==> config.mk <==
export PLATFORM = asap7
export DESIGN_NAME = fifo_uart_tx
export DESIGN_NICKNAME = d
export VERILOG_FILES = /design/src/rtl/fifo_uart_tx.sv
export SDC_FILE = /design/constraint.sdc
export NUM_CORES = 1
export LEC_CHECK = 0
export BUFFER_PORTS_ARGS = -buffer_cell BUFx2_ASAP7_75t_R
export CORE_ASPECT_RATIO = 0.5
export CORE_MARGIN = 1.5
export CORE_UTILIZATION = 53
export CORNER = TC
export DETAILED_ROUTE_END_ITERATION = 6
export PLACE_DENSITY = 0.74
export SLEW_MARGIN = 20
export SYNTH_ARGS = -nofsm -noshare
export SYNTH_HDL_FRONTEND = slang
export SYNTH_SLANG_ARGS = --single-unit
==> constraint.sdc <==
# times in ps, capacitances in fF
create_clock -name clk -period 515 [get_ports clk]
set_input_delay 77.25 -clock clk [delete_from_list [all_inputs] [get_ports clk]]
set_output_delay 77.25 -clock clk [all_outputs]
set_load 3 [all_outputs]
==> src/rtl/fifo_uart_tx.sv <==
// Pops one word from the upstream FIFO and shifts it out 8N1 (start, WIDTH bits LSB first, stop).
// Frame is (WIDTH+2)*BAUD_DIV cycles plus 3 cycles IDLE/FETCH/LOAD overhead; one pop per frame.
module fifo_uart_tx #(
   parameter int WIDTH    = 8,
   parameter int CLK_FREQ = 50_000_000,
   parameter int BAUD     = 115200
) (
   input  logic             clk,
   input  logic             rst,
   input  logic             fifo_empty,
   input  logic [WIDTH-1:0] fifo_q,
   output logic             fifo_rd,
   output logic             tx,
   output logic             busy,
   output logic             frame_done
);

   function automatic int clogb2(input int value);
      int n;
      n = 0;
      for (int v = value - 1; v > 0; v = v >> 1) n++;
      return n;
   endfunction

   localparam int BAUD_DIV = CLK_FREQ / BAUD;
   localparam int CNTW     = clogb2(BAUD_DIV) + 1;
   localparam int IDXW     = (WIDTH > 1) ? $clog2(WIDTH) : 1;

   localparam logic [CNTW-1:0] CNT_LAST = CNTW'(BAUD_DIV - 1);
   localparam logic [IDXW-1:0] IDX_LAST = IDXW'(WIDTH - 1);

   typedef enum logic [2:0] {
      IDLE  = 3'd0,
      FETCH = 3'd1,
      LOAD  = 3'd2,
      START = 3'd3,
      DATA  = 3'd4,
      STOP  = 3'd5
   } state_t;

   state_t           state, state_nx;
   logic [CNTW-1:0]  cnt, cnt_nx;
   logic [IDXW-1:0]  idx, idx_nx;
   logic [WIDTH-1:0] shift, shift_nx;
   logic             tx_nx;
   logic             done_nx;
   logic             bit_end;

   assign bit_end = (cnt == CNT_LAST);
   assign fifo_rd = (state == FETCH);
   assign busy    = (state != IDLE);

   always_ff @(posedge clk or posedge rst) begin
      if (rst) begin
         state      <= IDLE;
         cnt        <= '0;
         idx        <= '0;
         shift      <= '0;
         tx         <= 1'b1;
         frame_done <= 1'b0;
      end else begin
         state      <= state_nx;
         cnt        <= cnt_nx;
         idx        <= idx_nx;
         shift      <= shift_nx;
         tx         <= tx_nx;
         frame_done <= done_nx;
      end
   end

   always_comb begin
      state_nx = state;
      cnt_nx   = cnt;
      idx_nx   = idx;
      shift_nx = shift;
      done_nx  = 1'b0;
      tx_nx    = 1'b1;

      case (state)
         IDLE: begin
            if (!fifo_empty) state_nx = FETCH;
         end
         FETCH: begin
            state_nx = LOAD;
         end
         LOAD: begin
            // fifo_q is valid here, one cycle after the pop in FETCH
            shift_nx = fifo_q;
            cnt_nx   = '0;
            idx_nx   = '0;
            state_nx = START;
         end
         START: begin
            if (bit_end) begin
               cnt_nx   = '0;
               state_nx = DATA;
            end else begin
               cnt_nx = cnt + CNTW'(1);
            end
         end
         DATA: begin
            if (bit_end) begin
               cnt_nx   = '0;
               shift_nx = shift >> 1;
               if (idx == IDX_LAST) begin
                  idx_nx   = '0;
                  state_nx = STOP;
               end else begin
                  idx_nx = idx + IDXW'(1);
               end
            end else begin
               cnt_nx = cnt + CNTW'(1);
            end
         end
         STOP: begin
            if (bit_end) begin
               cnt_nx   = '0;
               done_nx  = 1'b1;
               state_nx = IDLE;
            end else begin
               cnt_nx = cnt + CNTW'(1);
            end
         end
         default: begin
            state_nx = IDLE;
         end
      endcase

      // tx is registered, so it is derived from the upcoming state and shift contents
      case (state_nx)
         START:   tx_nx = 1'b0;
         DATA:    tx_nx = shift_nx[0];
         default: tx_nx = 1'b1;
      endcase
   end

endmodule
==> metrics.txt, run 1 <==
VDD IR-drop max=slightly below 2000 uV; outcome=complete, no violations; core area=about 35 um2; Sum Neg Setup Slack=0 ps; clock buffer depth=2; max incr delay on CP=94 ps; Yosys reg bits=26; share of post-route cells with drive strength above 1=0.2102; Num Clock Sinks=26; post-route cell area=between 20 and 25 um2; hold buffers post-CTS=0; clock latency on the worst-skew pair=about 50 ps; max-capacitance violation count=0; DRT Wirelength=325 um; Reg power frac=0.453; register area share after synthesis=0.4860; Wirelength per Cell=around 1.6 um; setup slack after layout=about 190 ps; number of H-tree levels=1; antenna diode count=0; DR vias/cell=6.437; buffer and inverter count on the worst path=2; Slew @ Worst Pin=just under 90 ps; cell area after placement=between 20 and 25 um2; Final ANT Viol Nets=0; fin crit share=0.6290; Slew headroom=0.7232; DIE HEIGHT=7.374 um; Starting Density=0.5760; CTS Buf Count=3; Synth cell types=28; Worst Hold Class=input pin to register; routability cong.=roughly 0.56; # port buffers=14; number of I/O pins=15; Critical Path Source Type=register; CTS resizes=0; Reg clk slew, reported paths=46 ps; drt initial violations=71; CP Class=register to output port; Final setup violation count=0; commonest non-fill, non-tap cells in the layout=DFFASRHQNx1 (26), TIEHIx1 (26), INVx1 (23); Pwr Density=7806 nW/um2; LEAKAGE=roughly 15 nW; dpl hpwl=247.4 um; grt ovf=0; Die Wd=approximately 12 um; Comb power frac=0.377; clock network power share=0.170; nets@finish=between 150 and 200; critical path endpoint category=output port; die area=between 80 and 90 um2; Sw Share=0.3618; CP max stage cell=DFFASRHQNx1; f_max=~3 GHz; gr usage total=0.04798; clock root buffer=BUFx2; final hold vios=0; cells along the critical path=INVx1 -> AND3x1 -> BUFx2; RSZ-0062 raised after global routing=no; routed vias=about 1300; Crit path required time=between 400 and 500 ps; synth warn=1; crit path time final=roughly 320 ps; CTS tree=done; syn avg cell area=approximately 0.14 um2; DR pass1 iterations=4; first-pass GRT wire length=around 540 um; Final Max Slew Viols=0; Int Pwr=0.1145 mW; critical path fanouts, max=8; FP Rows=15; Clock Skew=~6.1 ps; Post-Syn Area=approximately 20 um2; CP top delay family=flip-flops; pin count of the biggest net entering global routing=27; drc violations=0; vias in the first global route=1190; postcts setup bufs=0; Setup WS pre-CTS=201.9 ps; Area Overhead vs Synth=13.37%; Net Sw Power=between 0.06 and 0.07 mW; CP Data Arrival Time=about 250 ps; post-synthesis cell count=140
sequential cells by signal, indices dropped and copies added, names as in the netlist:
register / count
tx: 1
frame_done: 1
shift: 8
state: 3
idx: 3
cnt: 10
stage by stage:
stage	instances	total power [mW]	util	hold WS (ps)
detailed placement	202	0.1503	0.6418	68.32
floorplan	165	0.1478	-	66.53
finish	206	0.1795	0.6530	42.13
CTS	206	0.1796	0.6530	41.28
global placement	202	0.1503	0.6418	68.24
global route	206	0.1854	0.6530	39.84
Yosys cell counts:
master / instances / area, um2
AND2x2: 6 / 0.5249
AND2x4: 1 / 0.1458
AND3x1: 13 / 1.137
AND4x1: 5 / 0.5103
AND5x2: 1 / 0.2916
AO21x1: 14 / 1.225
AO221x1: 1 / 0.1458
AO32x1: 7 / 0.8165
AOI21x1: 3 / 0.3499
BUFx2: 4 / 0.2916
BUFx3: 1 / 0.08748
BUFx4f: 2 / 0.2333
BUFx6f: 1 / 0.1458
DFFASRHQNx1: 26 / 9.856
INVx1: 23 / 1.006
NAND2x1: 5 / 0.4374
NOR2x1: 3 / 0.2624
NOR3x1: 1 / 0.1604
OA211x2: 2 / 0.2333
OA31x2: 1 / 0.2187
OAI21x1: 3 / 0.3499
OR2x2: 3 / 0.2624
OR3x1: 7 / 0.6124
OR5x1: 1 / 0.1166
TIEHIx1: 1 / 0.04374
XNOR2x1: 1 / 0.1750
XNOR2x2: 1 / 0.1604
XOR2x2: 3 / 0.4811
final timing paths:
path                       cells after the start  slack (ps)            startpoint              endpoint
max in group asynchronous                      3         420                   rst          tx$_DFF_PP1_
hold reg to reg                                2          67  shift[7]$_DFFE_PP0P_  shift[7]$_DFFE_PP0P_
setup reg to reg                               5         193    state[2]$_DFF_PP0_          tx$_DFF_PP1_
min in group asynchronous                      3          48                   rst  shift[4]$_DFFE_PP0P_
setup / recovery                               3         191    state[0]$_DFF_PP0_               fifo_rd
hold / removal                                 2          42             fifo_q[7]  shift[7]$_DFFE_PP0P_
metal layers:
layer / wire length, um / global-route usage / share of wire / vias up
M7: 0 / 0 / 0 / -
M6: 0 / 0 / 0 / 0
M5: 11 / 0.01080 / 0.034 / 0
M4: 20 / 0.01894 / 0.062 / 16
M3: 157 / 0.09601 / 0.48 / 53
M2: 135 / 0.1075 / 0.42 / 739
M1: - / - / - / 518
logic make-up after synthesis:
family                    Yosys count  synth area share
buffers and inverters              31           0.08699
other                               1          0.002157
DFF                                26            0.4860
and+or+nand+nor                    46            0.2200
xor gates and xnor gates            5           0.04026
AOI/OAI and AO/OA                  31            0.1646
power by group through the flow:
stage	combinational, mW	clock [mW]	sequential [mW]
finish	0.0677	0.0305	0.0813
global route	0.0707	0.0323	0.0825
CTS	0.0676	0.0307	0.0813
detailed placement	0.0672	0	0.0832
global placement	0.0673	0	0.0830
floorplan	0.0707	0	0.0771
area by class of cell:
cell class / count / area (um2)
Tie cell: 26 / 1.137
Clock buffer: 4 / 0.3937
Fill cell: 192 / 12.22
Tap cell: 30 / 0.8748
Inverter: 23 / 1.006
Timing Repair Buffer: 15 / 1.108
Sequential cell: 26 / 9.856
Multi-Input combinational cell: 82 / 8.617
No activity file was read; power rests on OpenSTA's default activity.
==> run 2, diff against run 1 <==
==> constraint.sdc (replaced) <==
# times in ps, capacitances in fF
create_clock -name clk -period 310 [get_ports clk]
set_input_delay 46.5 -clock clk [delete_from_list [all_inputs] [get_ports clk]]
set_output_delay 46.5 -clock clk [all_outputs]
set_load 3 [all_outputs]
==> run 2 against run 1 <==
Register-to-register slack lost 170 ps; wire length is 3.7% higher; sequential share of layout area is 1.1 points lower; highest routed layer unchanged; clock skew increased by 0.33 ps; largest cell class unchanged; combinational power rose by 83%; final cell count increased by 3.4%.
==> metrics.txt, run 2 (same netlist as run 1, synthesis figures left out) <==
Pwr Density=12910 nW/um2 (was 7806 nW/um2); hold buffers post-CTS=0 (unchanged); dpl hpwl=268.6 um (was 247.4 um); cell area after placement=23.21 um2 (was 22.60 um2); cells on worst reg2reg path=5 (unchanged); Final Max Slew Viols=0 (unchanged); outcome=complete, no violations (unchanged); FF-to-FF setup slack=27 ps (was 193 ps); max reg flops=10 (unchanged); DR vias/cell=6.592 (was 6.437); Critical Path Source Type=register (unchanged); Final Power=0.3047 mW (was 0.1795 mW); clock latency on the worst-skew pair=51 ps (about the same); Die Wd=11.75 um (unchanged); antenna diode count=0 (unchanged); Clock Skew=6.414 ps (was 6.087 ps); critical path fanouts, max=8 (unchanged); CTS Buf Count=3 (unchanged); drc violations=0 (unchanged); nets@finish=195 (was 188); grt ovf=0 (unchanged); Fillers=206 (was 192); largest register by flop count=cnt (unchanged); number of H-tree levels=1 (unchanged); CP Data Arrival Time=250 ps (was 247 ps); area occupied by multi-input gates=8.617 um2 (unchanged); Starting Density=0.5760 (unchanged); max-capacitance violation count=0 (unchanged); die area=86.63 um2 (unchanged); post-route cell area=23.61 um2 (was 22.99 um2); Area Overhead vs Synth=16.39% (was 13.37%); first-pass GRT wire length=564 um (was 537 um); RSZ-0062 raised after global routing=no (unchanged); pin count of the biggest net entering global routing=19 (was 27); f_max=3.368 GHz; Final setup violation count=0 (unchanged); gr usage total=0.05102 (was 0.04798); DRT Wirelength=337 um (was 325 um); postcts setup bufs=0 (unchanged); LEAKAGE=16.08 nW (was 14.87 nW); FP Rows=15 (unchanged); vias in the first global route=1300 (was 1190); Critical R2R Launch=cnt[2]$_DFFE_PP0P_ (was state[2]$_DFF_PP0_); CP Capture Point=fifo_rd (unchanged); routability cong.=0.5083 (was 0.5615); Final ANT Viol Nets=0 (unchanged); CP startpoint=state[0]$_DFF_PP0_ (unchanged); Reg clk slew, reported paths=46 ps (about the same); routed vias=1404 (was 1326); HP Start=fifo_q[7] (unchanged); share of post-route cells with drive strength above 1=0.2404 (was 0.2102); crit path time final=296.9 ps; drt initial violations=37 (was 71); VDD IR-drop max=3346 uV (was 1980 uV); end of the worst register-to-register path=cnt[9]$_DFFE_PP0P_ (was tx$_DFF_PP1_); Wirelength per Cell=1.582 um (was 1.578 um); critical path endpoint category=output port (unchanged); commonest non-fill, non-tap cells in the layout=DFFASRHQNx1 (26), TIEHIx1 (26), INVx1 (23) (unchanged); core area=35.21 um2 (unchanged); DIE HEIGHT=7.374 um (unchanged); clock buffer depth=2 (unchanged); number of I/O pins=15 (unchanged); Sequential Area=9.856 um2 (unchanged); # port buffers=14 (unchanged); CTS resizes=0 (unchanged); DR pass1 iterations=3 (was 4); CP Class=register to output port (unchanged); Top Registers=cnt (10), shift (8) (unchanged); Slew headroom=0.5087 (was 0.7232); final hold vios=0 (unchanged); Sum Neg Setup Slack=0 ps (unchanged); fin crit share=0.9577; Worst Hold Class=input pin to register (unchanged); Num Clock Sinks=26 (unchanged); clock root buffer=BUFx2 (unchanged); CTS tree=done (unchanged); Crit path required time=264 ps (was 438 ps); Slew @ Worst Pin=157.2 ps (was 88.56 ps)
run 2: changes by cell type in the layout (fill, tap and decap cells not counted):
cell,before,now
BUFx3,1,8
run 2: cell type report:
type,instances,area share
tap,30,0.03706
sequential,26,0.4175
inverter,23,0.04262
multi-input combinational,82,0.3650
clock buffer,4,0.01668
timing repair buffer,22,0.07288
tie,26,0.04818
run 2: where the power goes:
group	switching (mW)	total, mW	leakage (nW)	internal, mW
clock	0.0295	0.0504	0.443	0.0209
combinational	0.0621	0.124	11.5	0.0616
sequential	0.0172	0.131	4.12	0.113
total	0.109	0.305	16.1	0.196
run 2: critical path, stage by stage, from the launching register on:
cell,delay (ps)
DFFASRHQNx1,95
INVx1,39
AND3x1,37
BUFx2,26
run 2: worst min-delay path by stage:
stage,to,slack [ps],depth (start not counted)
after global routing,shift[7]$_DFFE_PP0P_,9,2
after floorplan,shift[7]$_DFFE_PP0P_,57,1
after global placement,shift[7]$_DFFE_PP0P_,68,2
after CTS,shift[7]$_DFFE_PP0P_,10,2
final,shift[7]$_DFFE_PP0P_,10,2
after detailed placement,shift[7]$_DFFE_PP0P_,68,2
run 2: per-stage QoR:
step	utilization	setup WS (ps)	hold WS (ps)	instances
after global placement	0.6592	36.32	67.80	209
after floorplan	-	29.59	57.44	165
after detailed placement	0.6592	32.55	68.29	209
after global routing	0.6704	6.701	8.650	213
after CTS	0.6704	15.40	10.13	213
final	0.6704	13.11	9.743	213
run 2: layer usage:
metal	vias up	global-route usage	routed length [um]
M7	-	0	0
M6	0	0	0
M5	0	0.01337	14
M4	15	0.01986	28
M3	74	0.1083	167
M2	783	0.1063	125
M1	532	-	-
==> run 3, diff against run 2 <==
--- a/config.mk
+++ b/config.mk
@@ -11,6 +11,7 @@
 export CORE_UTILIZATION = 53
 export CORNER = TC
 export DETAILED_ROUTE_END_ITERATION = 6
+export MAX_ROUTING_LAYER = M5
 export PLACE_DENSITY = 0.74
 export SLEW_MARGIN = 20
 export SYNTH_ARGS = -nofsm -noshare
==> run 3 against run 2 <==
Wire length increased by 0.59%; combinational power about the same; largest power group unchanged; worst setup slack gained 0.82 ps; non-clock buffer count is the same; cell area unchanged; fmax is 0.28% higher; largest cell class unchanged.
==> metrics.txt, run 3 (same netlist as run 1, synthesis figures left out) <==
CP Class=register to output port (unchanged); crit path time final=296.1 ps (was 296.9 ps); max-capacitance violation count=0 (unchanged); fin crit share=0.9550 (was 0.9577); final hold vios=0 (unchanged); largest register by flop count=cnt (unchanged); drc violations=0 (unchanged); Starting Density=0.5760 (unchanged); max incr delay on CP=95 ps (about the same); CTS Buf Count=3 (unchanged); routability cong.=0.5405 (was 0.5083); DR pass1 iterations=2 (was 3); DIE HEIGHT=7.374 um (unchanged); outcome=complete, no violations (unchanged); gr usage total=0.06511 (was 0.05102); Final Power=0.3047 mW (about the same); Top Registers=cnt (10), shift (8) (unchanged); Final ANT Viol Nets=0 (unchanged); dpl hpwl=266.9 um (was 268.6 um); CTS tree=done (unchanged); Critical Path Source Type=register (unchanged); Num Clock Sinks=26 (unchanged); Clock Skew=5.875 ps (was 6.414 ps); Slew @ Worst Pin=152.1 ps (was 157.2 ps); DR vias/cell=6.390 (was 6.592); antenna diode count=0 (unchanged); vias in the first global route=1232 (was 1300); cells along the critical path=INVx1 -> AND3x1 -> BUFx2 (unchanged); commonest non-fill, non-tap cells in the layout=DFFASRHQNx1 (26), TIEHIx1 (26), INVx1 (23) (unchanged); number of H-tree levels=1 (unchanged); postcts setup bufs=0 (unchanged); clock root buffer=BUFx2 (unchanged); DRT Wirelength=339 um (was 337 um); Area Overhead vs Synth=16.39% (unchanged); Wirelength per Cell=1.592 um (was 1.582 um); Final Max Slew Viols=0 (unchanged); clock buffer depth=2 (unchanged); Crit path required time=264 ps (about the same); critical path fanouts, max=8 (unchanged); area occupied by multi-input gates=8.617 um2 (unchanged); critical path endpoint category=output port (unchanged); nets@finish=195 (unchanged); Pwr Density=12910 nW/um2 (about the same); f_max=3.378 GHz (was 3.368 GHz); pin count of the biggest net entering global routing=19 (unchanged); Die Wd=11.75 um (unchanged); Sequential Area=9.856 um2 (unchanged); hold buffers post-CTS=0 (unchanged); RSZ-0062 raised after global routing=no (unchanged); first-pass GRT wire length=555 um (was 564 um); Sum Neg Setup Slack=0 ps (unchanged); share of post-route cells with drive strength above 1=0.2404 (unchanged); # port buffers=14 (unchanged); number of I/O pins=15 (unchanged); drt initial violations=67 (was 37); Fillers=193 (was 206); Slew headroom=0.5246 (was 0.5087); max reg flops=10 (unchanged); core area=35.21 um2 (unchanged); Worst Hold Class=input pin to register (unchanged); Final setup violation count=0 (unchanged); VDD IR-drop max=3289 uV (was 3346 uV); routed vias=1361 (was 1404); clock latency on the worst-skew pair=51 ps (about the same); grt ovf=0 (unchanged); CTS resizes=0 (unchanged); FP Rows=15 (unchanged); CP Data Arrival Time=250 ps (about the same); Reg clk slew, reported paths=44 ps (was 46 ps); die area=86.63 um2 (unchanged); LEAKAGE=16.08 nW (unchanged); CP max stage cell=DFFASRHQNx1 (unchanged)
==> run 3: cell counts in the layout (fill, tap and decap cells not counted) <==
No cell type changed its count.
==> run 3: layer usage <==
layer | GRT usage | share of wire | wire (um) | vias to the layer above
M6 | - | 0 | 0 | 0
M1 | - | - | - | 532
M2 | 0.1090 | 0.36 | 122 | 743
M3 | 0.1033 | 0.51 | 172 | 73
M4 | 0.02032 | 0.091 | 31 | 13
M7 | - | 0 | 0 | -
M5 | 0.009774 | 0.035 | 12 | 0
==> run 3: final cells by class <==
cell class              instances  area share
well taps                      30     0.03706
repair buffers                 22     0.07288
inverters                      23     0.04262
multi-input cells              82      0.3650
tie cells                      26     0.04818
flip-flops and latches         26      0.4175
clock buffers                   4     0.01668
==> run 3: final timing paths <==
check	startpoint	end	slack, ps	depth (start not counted)
setup / recovery	state[0]$_DFF_PP0_	fifo_rd	14	3
hold / removal	fifo_q[7]	shift[7]$_DFFE_PP0P_	10	2
min in group asynchronous	rst	shift[7]$_DFFE_PP0P_	24	2
setup reg to reg	cnt[2]$_DFFE_PP0P_	tx$_DFF_PP1_	27	6
hold reg to reg	shift[7]$_DFFE_PP0P_	shift[7]$_DFFE_PP0P_	66	2
max in group asynchronous	rst	cnt[8]$_DFFE_PP0P_	200	3
==> run 3: report_power, final <==
| group | switching [mW] | internal [mW] |
|---|---|---|
| sequential | 0.0173 | 0.113 |
| combinational | 0.0625 | 0.0616 |
| clock | 0.0291 | 0.0209 |
==> run 3: per-stage QoR <==
step / area [um2] / util / hold WS (ps) / worst slack [ps] / cells
floorplan: 21.37 / - / 57.44 / 29.59 / 165
global placement: 23.21 / 0.6592 / 67.84 / 36.19 / 209
detailed placement: 23.21 / 0.6592 / 68.53 / 32.94 / 209
CTS: 23.61 / 0.6704 / 10.23 / 15.78 / 213
global route: 23.61 / 0.6704 / 8.762 / 6.191 / 213
finish: 23.61 / 0.6704 / 10.42 / 13.94 / 213
==> run 3: worst max-delay path, delay by kind of cell (launching register included) <==
family | cells | cell delay (ps)
buffers and inverters | 2 | 65
DFF | 1 | 95
and+or+nand+nor | 1 | 36
